===== src/rtl/id_ex_operand_stage.sv =====
//------------------------------------------------------------------------------
// id_ex_operand_stage
//
// ID/EX pipeline register sitting directly in front of the 32-bit ALU.
// It captures the decoded instruction and register-file operands, and on
// the way in it:
//   - builds the ALU A/B operands (immediate extension, shift amount),
//   - resolves the destination register (rt or rd),
//   - suppresses register writes to $zero,
//   - traps ALU codes above MAX_ALUCTL: it loads a bubble and raises a
//     sticky flag that only Reset clears.
// The stage can hold its contents (Stall) or load a bubble (Flush).
// All outputs are registered with a latency of one cycle.
//
// Per-edge priority: Reset > Flush > Stall > load.
//
// Ports
//   Clk                 in   1   pipeline clock, rising edge
//   Reset               in   1   synchronous, active-high reset
//   Stall               in   1   hold every registered output
//   Flush               in   1   load a bubble (wins over Stall)
//   In_Valid            in   1   ID stage presents a real instruction
//   In_ALUControl       in   4   decoded ALU op code
//   In_ReadData1/2      in   32  register-file rs / rt values
//   In_Imm16            in   16  instruction immediate field
//   In_Shamt            in   5   instruction shamt field
//   In_Rt, In_Rd        in   5   rt / rd register numbers
//   In_ALUSrc           in   1   B takes the extended immediate
//   In_ShiftOp          in   1   sll/srl: A takes shamt, B takes rt
//   In_ZeroExt          in   1   zero-extend (1) or sign-extend (0) Imm16
//   In_RegDst           in   1   destination is rd (1) or rt (0)
//   In_RegWrite, In_MemRead, In_MemWrite, In_MemToReg   in  1  control
//   Out_Valid           out  1   registered valid
//   ALUControl          out  4   ALU op code
//   A, B                out  32  ALU operands
//   Out_WriteData       out  32  store data (registered rt value)
//   Out_WriteReg        out  5   resolved destination register
//   Out_RegWrite, Out_MemRead, Out_MemWrite, Out_MemToReg  out  1  control
//   Out_IllegalOp       out  1   sticky illegal-ALU-code flag
//------------------------------------------------------------------------------
module id_ex_operand_stage #(
   parameter int MAX_ALUCTL = 9
) (
   input  logic        Clk,
   input  logic        Reset,
   input  logic        Stall,
   input  logic        Flush,
   input  logic        In_Valid,
   input  logic [3:0]  In_ALUControl,
   input  logic [31:0] In_ReadData1,
   input  logic [31:0] In_ReadData2,
   input  logic [15:0] In_Imm16,
   input  logic [4:0]  In_Shamt,
   input  logic [4:0]  In_Rt,
   input  logic [4:0]  In_Rd,
   input  logic        In_ALUSrc,
   input  logic        In_ShiftOp,
   input  logic        In_ZeroExt,
   input  logic        In_RegDst,
   input  logic        In_RegWrite,
   input  logic        In_MemRead,
   input  logic        In_MemWrite,
   input  logic        In_MemToReg,
   output logic        Out_Valid,
   output logic [3:0]  ALUControl,
   output logic [31:0] A,
   output logic [31:0] B,
   output logic [31:0] Out_WriteData,
   output logic [4:0]  Out_WriteReg,
   output logic        Out_RegWrite,
   output logic        Out_MemRead,
   output logic        Out_MemWrite,
   output logic        Out_MemToReg,
   output logic        Out_IllegalOp
);

   localparam logic [3:0] MAX_CODE = 4'(MAX_ALUCTL);

   // Everything the stage carries for one instruction. An all-zero value is
   // the bubble: invalid, ALU op 0 with zero operands, no side effects.
   typedef struct packed {
      logic        valid;
      logic [3:0]  alu_ctl;
      logic [31:0] op_a;
      logic [31:0] op_b;
      logic [31:0] write_data;
      logic [4:0]  write_reg;
      logic        reg_write;
      logic        mem_read;
      logic        mem_write;
      logic        mem_to_reg;
   } stage_t;

   localparam stage_t BUBBLE = '0;

   stage_t stage_q, stage_d;
   logic   illegal_q, illegal_d;

   //---------------------------------------------------------------------------
   // Operand and destination preparation for the instruction being offered.
   //---------------------------------------------------------------------------
   logic [31:0] ext_imm;
   logic [4:0]  dest_reg;
   logic        code_legal;
   stage_t      loaded;

   assign ext_imm    = In_ZeroExt ? {16'b0, In_Imm16}
                                  : {{16{In_Imm16[15]}}, In_Imm16};
   assign dest_reg   = In_RegDst ? In_Rd : In_Rt;
   assign code_legal = (In_ALUControl <= MAX_CODE);

   always_comb begin
      loaded            = BUBBLE;
      loaded.valid      = 1'b1;
      loaded.alu_ctl    = In_ALUControl;
      loaded.write_data = In_ReadData2;
      loaded.write_reg  = dest_reg;
      // Writes to $zero are dropped here, but the register number is still
      // forwarded so hazard logic downstream sees the real destination.
      loaded.reg_write  = In_RegWrite & (dest_reg != 5'd0);
      loaded.mem_read   = In_MemRead;
      loaded.mem_write  = In_MemWrite;
      loaded.mem_to_reg = In_MemToReg;
      if (In_ShiftOp) begin
         // Shifts: the ALU computes B << A / B >> A, so the shift amount
         // rides on A and the value to shift (rt) on B. ALUSrc is ignored.
         loaded.op_a = {27'b0, In_Shamt};
         loaded.op_b = In_ReadData2;
      end else begin
         loaded.op_a = In_ReadData1;
         loaded.op_b = In_ALUSrc ? ext_imm : In_ReadData2;
      end
   end

   //---------------------------------------------------------------------------
   // Next-state selection: Flush > Stall > load (Reset is applied in the
   // register block below so it wins over everything).
   //---------------------------------------------------------------------------
   always_comb begin
      // NOTE: every signal assigned here gets a default first (hold); a path
      // that skipped one would infer a latch instead of plain muxing.
      stage_d   = stage_q;
      illegal_d = illegal_q;
      if (Flush) begin
         // The sticky flag survives a flush and an illegal code under
         // flush is not trapped.
         stage_d = BUBBLE;
      end else if (!Stall) begin
         if (!In_Valid) begin
            stage_d = BUBBLE;
         end else if (!code_legal) begin
            // Never forward an undefined ALU code: replace with a bubble.
            stage_d   = BUBBLE;
            illegal_d = 1'b1;
         end else begin
            stage_d = loaded;
         end
      end
   end

   //---------------------------------------------------------------------------
   // State registers with synchronous reset.
   //---------------------------------------------------------------------------
   always_ff @(posedge Clk) begin
      // NOTE: non-blocking assignments so every register samples the values
      // from before this edge, independent of statement order.
      if (Reset) begin
         stage_q   <= BUBBLE;
         illegal_q <= 1'b0;
      end else begin
         stage_q   <= stage_d;
         illegal_q <= illegal_d;
      end
   end

   //---------------------------------------------------------------------------
   // Outputs.
   //---------------------------------------------------------------------------
   assign Out_Valid     = stage_q.valid;
   assign ALUControl    = stage_q.alu_ctl;
   assign A             = stage_q.op_a;
   assign B             = stage_q.op_b;
   assign Out_WriteData = stage_q.write_data;
   assign Out_WriteReg  = stage_q.write_reg;
   assign Out_RegWrite  = stage_q.reg_write;
   assign Out_MemRead   = stage_q.mem_read;
   assign Out_MemWrite  = stage_q.mem_write;
   assign Out_MemToReg  = stage_q.mem_to_reg;
   assign Out_IllegalOp = illegal_q;

endmodule

===== config.mk =====
export PLATFORM = ihp-sg13g2
export DESIGN_NAME = id_ex_operand_stage
export DESIGN_NICKNAME = d
export VERILOG_FILES = /design/src/rtl/id_ex_operand_stage.sv
export SDC_FILE = /design/constraint.sdc
export NUM_CORES = 1
export LEC_CHECK = 0
export BUFFER_PORTS_ARGS = -buffer_cell sg13g2_buf_2
export CAP_MARGIN = 25
export CORE_ASPECT_RATIO = 1.2
export CORE_UTILIZATION = 53
export CTS_CLUSTER_DIAMETER = 30
export DETAILED_ROUTE_END_ITERATION = 6
export MAX_ROUTING_LAYER = Metal4
export PLACE_DENSITY_LB_ADDON = 0.15
export SLEW_MARGIN = 5
export SYNTH_ARGS = -nofsm -noshare
export SYNTH_HDL_FRONTEND = slang
export SYNTH_SLANG_ARGS = --single-unit

===== constraint.sdc =====
create_clock -name Clk -period 2.3 [get_ports Clk]
set_input_delay 0.23 -clock Clk [delete_from_list [all_inputs] [get_ports Clk]]
set_output_delay 0.23 -clock Clk [all_outputs]
set_load 0.005 [all_outputs]

## Yosys cells after proc, flatten, opt, wreduce, memory -nomap -nowiden

Cells that the tools add are included.

- Flip-flop bits (word level): 111
- Input port bits: 112
- Output and inout bits: 111
- Logic and storage cells: 25

- Order comparisons: 1
- Mux-type cells: 6
- Bitwise logic cells: 4
- Reductions and logical operators: 3

Operators with widths:

| kind | number |
|---|---|
| $mux 110 | 2 |
| $mux 32 | 2 |
| $mux 64 | 1 |
| $mux 5 | 1 |
| $reduce_bool 5->1 | 1 |
| $le 4x4->1 const B | 1 |
| $reduce_and 4->1 | 1 |
| $not 1->1 | 3 |
| $reduce_or 2->1 | 1 |
| $and 1x1->1 | 1 |

## Logic depth before layout (Yosys ltp)

Gate-level depths: netlist (run 1).

- Depth in word-level cells: 5
- Gate-level depth with buffers: 8
- Mapped depth without buffers: 4

## Least setup slack after synthesis (run 1)

No wires, ideal clock.

- Path type: input to register
- Start: input In_ShiftOp
- End: register stage_q, in the netlist B[21]
- Setup time: 0.126 ns
- Arrival time: 0.911 ns
- Data required time: 2.174 ns
- Slack: 1.263 ns
- Stages: 7
- Path buffers: 3
- Path through: buf_8 nand2b_1 buf_4 nor3_2 buf_8 o21ai_1 a21oi_1

- Longest elaborated chain between the ends: 3

RTL lines:

| element | RTL line | text |
|---|---|---|
| start, declared | 57 | `input logic In_ShiftOp,` |
| $mux 64 | 124 | `if (In_ShiftOp) begin` |
| $mux 110 | 151 | `end else if (!code_legal) begin` |
| $mux 110 | 149 | `if (!In_Valid) begin` |
| end signal, assigned | 171 | `stage_q <= stage_d;` |
| end, declared | 96 | `stage_t stage_q, stage_d;` |

No other way between the ends.
A chain may end at the register's enable or synchronous reset.

==> metrics, run 1 <==
final count of pins violating max slew 0; power per cell area 358 nW/um2; fmax 774 MHz; worst-path fanout max 8; worst skew pair latency 290 ps; Nets 961; Fin. Hold Viols 0; critical path endpoint category flip-flop; overall die height 178 um; YS warnings 1; clock transition at the registers of the reported paths 30 ps; startpoint types primary input; # Taps 0; Synth cell types 21; GRT Overall Usage 14.7%; First-pass DRT Iterations 4; clk root buf buf_8; status finished, violations left; HP Class primary input to flip-flop; Avg Inst Size Synth 18.4 um2; Final Setup Violations 0; CTS tree done; CTS Buffer Depth 2; max-fanout violation count 1; number of synthesized register bits 111; WP data arrival 1460 ps; Total Power 4.49 mW; RSZ-0062 raised after global routing no; hold buffers post-CTS 0; critical path's slowest cell buf_1; Slew @ Worst Pin 253 ps; DP HPWL 18,000 um; first-pass GRT wire length 32,500 um; gp weighted congestion 0.740; DRC Markers 0; worst path bufs/invs 6; min cycle time layout 1290 ps; Tcrit/Tclk final 56.1%; vias after detailed routing 4,557; worst path cell trace buf_2 > buf_1 > buf_1 > buf_1 > buf_1 > buf_1 > a22oi_1 > nor2_1; total grt overflow 0; initial antenna violation count 0; Setup Skew 0 ps; Max IR drop VDD 5.69 mV; setup slack at placement 726 ps; vias in the first global route 4,859; cts bufs inserted 17; share of layout cells above drive strength 1 28.3%; Routed WL 21,800 um; Starting Density 54.3%; P&R area growth vs syn 40.0%; htree depth 4; Relative slew margins 89.9%; Routed Antenna Nets 0; die footprint 27,300 um2; sum of negative setup slack 0 ps; post-cts gate resize count 0; CP peak stage delay 210 ps; Post-Syn Area 8970 um2; setup bufs post-CTS 0; worst setup margin 1010 ps; top cell type's share of synthesized area 60.6%; Rows 37; Reg2Reg Setup Slack 1800 ps; max-capacitance violation count 0; I/O Pins 223; core region area 16,500 um2; largest net degree at the start of global routing 17; Static Leak 327 nW; post-detailed-route wirelength per cell 25.8 um; CP Class primary input to flip-flop; kind of cell adding the most delay to the critical path buffers and inverters; cell taking the most area after synthesis dfrbpq_1; Most Frequent Cell on Critical Path buf_1; # clock sinks 111; Die Span X 154 um; Antenna Cells 0; Worst Path Required 2470 ps; failing checks fanout limit; synth top area cells dfrbpq_1 61%, a22oi_1 7.9%, nor2_1 5.8%; Cells after Synth 487; sequential-to-total area share from yosys stat 60.6%; I/O Buffers 222; DRT iter0 DRCs 299; vias per cell 5.37
[Yosys cell counts]
| cell | count |
|---|---|
| a21oi_1 | 19 |
| a22oi_1 | 65 |
| and2_1 | 17 |
| buf_1 | 33 |
| buf_2 | 12 |
| buf_4 | 1 |
| buf_8 | 2 |
| dfrbpq_1 | 111 |
| inv_1 | 2 |
| mux2_1 | 26 |
| nand2_1 | 43 |
| nand2b_1 | 2 |
| nand3_1 | 29 |
| nor2_1 | 72 |
| nor2b_1 | 2 |
| nor3_1 | 1 |
| nor3_2 | 1 |
| nor4_1 | 2 |
| o21ai_1 | 45 |
| or2_1 | 1 |
| tiehi | 1 |
[worst reg2reg max path, stage by stage, from the launching register on]
cell and delay [ps]:
dfrbpq_1 190, a22oi_1 90, nor2_1 90
[routing by layer]
metal	wire [um]	global-route usage, %
Metal5	0	-
Metal4	452	0
Metal3	9680	16.3
Metal2	11700	27.4
[layout by cell type (no fill, tap or decap), types with 2 or more instances in the layout]
cell / netlist / final
buf_2: 12 / 222
dfrbpq_1: 111 / 111
tiehi: 1 / 111
nor2_1: 72 / 72
a22oi_1: 65 / 65
buf_1: 33 / 59
o21ai_1: 45 / 45
nand2_1: 43 / 43
nand3_1: 29 / 29
mux2_1: 26 / 26
a21oi_1: 19 / 19
and2_1: 17 / 17
buf_16: 0 / 16
inv_1: 2 / 3
nor2b_1: 2 / 2
nand2b_1: 2 / 2
nor4_1: 2 / 2
[cell type report]
cell class	count	area [um2]
tie cells	111	806
multi-input cells	325	3100
repair buffers	281	2440
clock buffers	17	749
inverters	2	10.9
fillers	739	3960
flip-flops and latches	111	5440
clock inverters	1	5.44
[where the power goes]
part / internal (mW) / switching [mW]
logic: 0.120 / 0.150
registers: 2.65 / 0.00909
clock network: 1.04 / 0.523
[state kept, by name, summed over array words and instances (netlist names)]
signal and count:
A 32, B 32, Out_WriteData 32, Out_WriteReg 5
ALUControl 4, Out_IllegalOp 1, Out_MemRead 1, Out_MemToReg 1
Out_MemWrite 1, Out_RegWrite 1, Out_Valid 1
[stage by stage]
| stage | hold slack (ps) | instance area (um2) | instances | utilization, % |
|---|---|---|---|---|
| 2_1_floorplan | 274 | 9770 | 597 | - |
| 3_3_place_gp | 274 | 11800 | 830 | 71.5 |
| 3_5_place_dp | 284 | 11800 | 830 | 71.5 |
| 4_1_cts | 58.9 | 12600 | 848 | 76.0 |
| 5_1_grt | 61.1 | 12600 | 848 | 76.0 |
| 6_report | 70.6 | 12600 | 848 | 76.0 |
[cell families (layout without fill, tap and decap cells)]
group	Yosys count	count (layout)	synth area share (%)
AND/OR/NAND/NOR	170	170	15.0
AO/OA/AOI/OAI	129	129	14.3
flip-flops	111	111	60.6
buffers and inverters	50	301	4.69
multiplexers	26	26	5.26
other	1	111	0.0809
[final timing paths]
path                      from                 to  depth (start not counted)
min                      Reset      Out_IllegalOp                          2
max                      Stall  Out_WriteData[24]                          8
max reg2reg  Out_WriteData[18]  Out_WriteData[18]                          2
min reg2reg              A[17]              A[17]                          2
No activity file was read; power rests on OpenSTA's default activity.
==> inputs of run 2 (changes only) <==
- CORE_UTILIZATION: 53 -> 45
- clock period: 2.3 -> 1.1 ns (I/O delays scaled with it)
==> run 2 against run 1 <==
The run still ends with fanout limit unresolved. Sequential power up 110%. Power increased by 110%. Sequential share of layout area fell by 2.9 points. Die area rose by 14%. Via count is 5.7% higher. Global-route usage down 0.95 points. Worst setup slack lost 910 ps. Core utilization shrank 6.5 points. Worst hold slack lost 51 ps. Cell count up 6.7%. Sequential cell count is the same. Cell area rose by 7.2%. Critical path type unchanged.
==> metrics, run 2 (synthesis results as in run 1) <==
htree depth 4; overall die height 190 um; first-pass GRT wire length 35,100 um; Final Setup Violations 0; worst skew pair latency 290 ps; max-fanout violation count 1; Switching Share 15.2%; HP Class primary input to flip-flop; Rows 40; Worst Path Required 1270 ps; sequential power share 58.4%; CTS tree done; share of layout cells above drive strength 1 29.4%; post-detailed-route wirelength per cell 25.6 um; power per cell area 706 nW/um2; Non-Filler Instances 905; DRT iter0 DRCs 168; Total Power 9.51 mW; gp weighted congestion 0.745; Relative slew margins 91.6%; DRC Markers 0; Max IR drop VDD 14.5 mV; vias in the first global route 5,087; Routed WL 23,200 um; Slew @ Worst Pin 211 ps; First-pass DRT Iterations 4; Placed Cells 845; vias per cell 5.32; kind of cell adding the most delay to the critical path buffers and inverters; Nets 1,018; leading cell type in the layout, fill and taps excluded buf_2; I/O Pins 223; sw power 1.45 mW; vias after detailed routing 4,819; WP data arrival 1180 ps; worst path cell trace dlygate4sd3_1 > buf_2 > or2_1 > buf_4 > buf_1 > nor2_1; # clock sinks 111; clock transition at the registers of the reported paths 30 ps; P_int 8.07 mW; P&R area growth vs syn 50.1%; DP HPWL 18,400 um; max-capacitance violation count 0; core region area 19,400 um2; Filler cells 906; final count of pins violating max slew 0; Antenna Cells 0; Tcrit/Tclk final 91.3%; clk root buf buf_8; final instance area 13,500 um2; Die Span X 164 um; Comb power frac 7.3%; worst-path fanout max 8; sum of negative setup slack 0 ps; Starting Density 46.3%; Setup Skew 0 ps; RSZ-0062 raised after global routing no; fmax 995 MHz; Static Leak 468 nW; Routed Antenna Nets 0; CTS Buffer Depth 2; cts bufs inserted 17; critical path endpoint category flip-flop; CP peak stage delay 350 ps; largest net degree at the start of global routing 17; worst path bufs/invs 4; total grt overflow 0; failing checks fanout limit; # Taps 0; die footprint 31,100 um2; GRT Overall Usage 13.8%; critical path's slowest cell dlygate4sd3_1; Area after DPL 12,000 um2; Fin. Hold Viols 0; most frequent cells in the layout 239 x buf_2, 111 x dfrbpq_1, 111 x tiehi; status finished, violations left; I/O Buffers 222; CP Class primary input to flip-flop; initial antenna violation count 0; min cycle time layout 1000 ps; startpoint types primary input; clock share of power 34.4%
## run 2: cell types whose count changed in the layout (fill, tap and decap cells not counted)
cell	change
dlygate4sd3_1	+42
buf_1	-11
buf_4	+7
buf_8	+2
buf_2	+17
## run 2: power by group through the flow
stage          Clock (mW)  Combinational [mW]  Sequential (mW)
6_report             3.27               0.692             5.55
5_1_grt              3.47               0.759             5.55
4_1_cts              3.33               0.662             5.55
3_5_place_dp            0               0.584             5.60
3_3_place_gp            0               0.571             5.60
2_1_floorplan           0               0.296             5.60
## run 2: cell type report
cell class | count | area, um2 | area share, %
Timing Repair Buffer | 338 | 3350 | 24.9
Clock inverter | 1 | 5.44 | 0.0404
Sequential cell | 111 | 5440 | 40.4
Multi-Input combinational cell | 325 | 3100 | 23.1
Tie cell | 111 | 806 | 5.98
Inverter | 2 | 10.9 | 0.0809
Clock buffer | 17 | 749 | 5.57
## run 2: stage by stage
step | worst slack [ps] | hold slack [ps] | util, %
global placement | 58.1 | 252 | 62.0
detailed placement | 6.10 | 257 | 62.0
floorplan | 183 | 166 | -
finish | 95.4 | 19.5 | 69.5
CTS | 87.7 | 1.25 | 68.9
global route | 17.9 | 6.37 | 69.5
## run 2: path summary, 6_finish.rpt
path                         start                 to  slack [ps]  depth (start not counted)
hold reg to reg       Out_RegWrite       Out_RegWrite         290                          2
setup reg to reg             A[24]              A[24]         570                          2
setup / recovery             Reset               B[2]         100                          6
hold / removal    In_ReadData2[31]  Out_WriteData[31]          20                          3
## run 2: what timing repair did
action / CTS / global route
resized for setup: 0 / 2
setup buffers: 0 / 0
setup endpoints to repair: 0 / 4
hold buffers: 35 / 7
hold endpoints to repair: 35 / 7
## run 2: metal layers
| metal | track usage (%) | vias up | routed length, um |
|---|---|---|---|
| Metal4 | 0.330 | 0 | 499 |
| Metal5 | - | - | 0 |
| Metal2 | 24.9 | 2220 | 12400 |
| Metal1 | - | 2515 | - |
| Metal3 | 15.7 | 84 | 10300 |
## run 2: worst reg2reg max path, delay by kind of cell (launching register included)
| family | cells | stage delay [ps] |
|---|---|---|
| DFF | 1 | 190 |
| and+or+nand+nor | 1 | 110 |
| AOI/OAI and AO/OA | 1 | 80 |
==> inputs of run 3 (changes only) <==
- RECOVER_POWER: unset -> 50
==> run 3 against run 2 <==
The flow still finishes with violations (fanout limit). Highest routed layer unchanged. Sequential cell count unchanged. Register-to-register slack barely moved. Cell count is the same. Sequential share of layout area increased by 0.61 points. Sequential power about the same. Clock power about the same. Via count fell by 0.50%.
==> metrics, run 3 (synthesis results as in run 1) <==
Setup Skew 0 ps; RR Startpoint A[24]; htree depth 4; clock transition at the registers of the reported paths 30 ps; largest net degree at the start of global routing 17; vias per cell 5.30; die footprint 31,100 um2; max-capacitance violation count 0; share of layout cells above drive strength 1 17.1%; sum of negative setup slack 0 ps; Routed Antenna Nets 0; Metal3 global-route usage 15.7%; CP Class primary input to flip-flop; GRT Max-Usage Layer Metal2; worst-path fanout max 8; DRC Markers 0; I/O Buffers 222; crit path capture B[2]; cts bufs inserted 17; Slew @ Worst Pin 210 ps; Static Leak 463 nW; Die Span X 164 um; final count of pins violating max slew 0; fmax 1000 MHz; total grt overflow 0; Antenna Cells 0; Relative slew margins 91.6%; Starting Density 46.3%; Total Power 9.50 mW; final instance area 13,300 um2; Final Setup Violations 0; setup slack at placement 6.10 ps; DRT iter0 DRCs 161; vias in the first global route 5,087; P&R area growth vs syn 47.9%; GR Util Metal2 24.9%; initial antenna violation count 0; gp weighted congestion 0.745; post-detailed-route wirelength per cell 25.6 um; Tcrit/Tclk final 90.8%; worst setup margin 101 ps; Fin. Hold Viols 0; power per cell area 716 nW/um2; Worst Path Required 1270 ps; CTS Buffer Depth 2; Reg2Reg Setup Slack 570 ps; status finished, violations left; critical path endpoint category flip-flop; GRT Overall Usage 13.8%; WP data arrival 1170 ps; core region area 19,400 um2; setup bufs post-CTS 0; First-pass DRT Iterations 4; cell depth of the worst flop-to-flop path 2; DP HPWL 18,400 um; Max IR drop VDD 18.5 mV; first-pass GRT wire length 35,100 um; vias after detailed routing 4,795; min cycle time layout 999 ps; # Taps 0; failing checks fanout limit; I/O Pins 223; # clock sinks 111; overall die height 190 um; Routed WL 23,100 um; most frequent cells in the layout 159 x buf_1, 128 x buf_2, 111 x dfrbpq_1, 111 x tiehi, 72 x nor2_1; Critical R2R Capture A[24]; worst skew pair latency 290 ps; clk root buf buf_8; leading cell type in the layout, fill and taps excluded buf_1; startpoint types primary input; CTS tree done; Area after DPL 12,000 um2; worst setup path startpoint Reset; RSZ-0062 raised after global routing no; Metal4 usage 0.330%; Rows 40; max-fanout violation count 1; Nets 1,018; HP Class primary input to flip-flop
==> run 3: critical path: stages <==
cell	delay (ps)
dlygate4sd3_1	350
buf_2	90
or2_1	200
buf_4	180
buf_1	160
nor2_1	70
==> run 3: report_power, final <==
group          internal [mW]  total, mW  switching [mW]
clock network           2.18       3.26            1.09
logic                  0.345      0.681           0.336
registers               5.53       5.55          0.0181
total                   8.06       9.50            1.44
==> run 3: layer usage <==
layer   routed length (um)  up-vias
Metal1                   -     2516
Metal2               12200     2192
Metal3               10400       87
Metal4                 616        0
Metal5                   0        -
==> run 3: worst min-delay path by stage <==
stage,endpoint,slack (ps),startpoint,depth (start not counted)
finish,Out_WriteData[13],20,In_ReadData2[13],3
global route,Out_WriteData[13],6,In_ReadData2[13],3
CTS,Out_WriteData[15],1,In_ReadData2[15],3
detailed placement,Out_IllegalOp,260,Reset,2
global placement,Out_IllegalOp,250,Reset,2
floorplan,Out_IllegalOp,170,Reset,1
==> run 3: cell type report <==
class	instances	area, um2
repair buffers	338	3150
tie cells	111	806
inverters	2	10.9
fillers	973	6110
flip-flops and latches	111	5440
multi-input cells	325	3100
clock buffers	17	749
clock inverters	1	5.44
==> run 3: per-stage QoR <==
| step | instances | hold WS [ps] | util (%) |
|---|---|---|---|
| 4_1_cts | 898 | 1.25 | 68.9 |
| 6_report | 905 | 17.7 | 68.4 |
| 5_1_grt | 905 | 6.37 | 68.4 |
| 3_3_place_gp | 845 | 252 | 62.0 |
| 2_1_floorplan | 597 | 166 | - |
| 3_5_place_dp | 845 | 257 | 62.0 |
==> run 3: timing repair <==
item	4_1_cts	5_1_grt
gates resized for setup	0	2
hold buffers	35	7
endpoints found under the hold margin	35	7
setup endpoints to repair	0	4
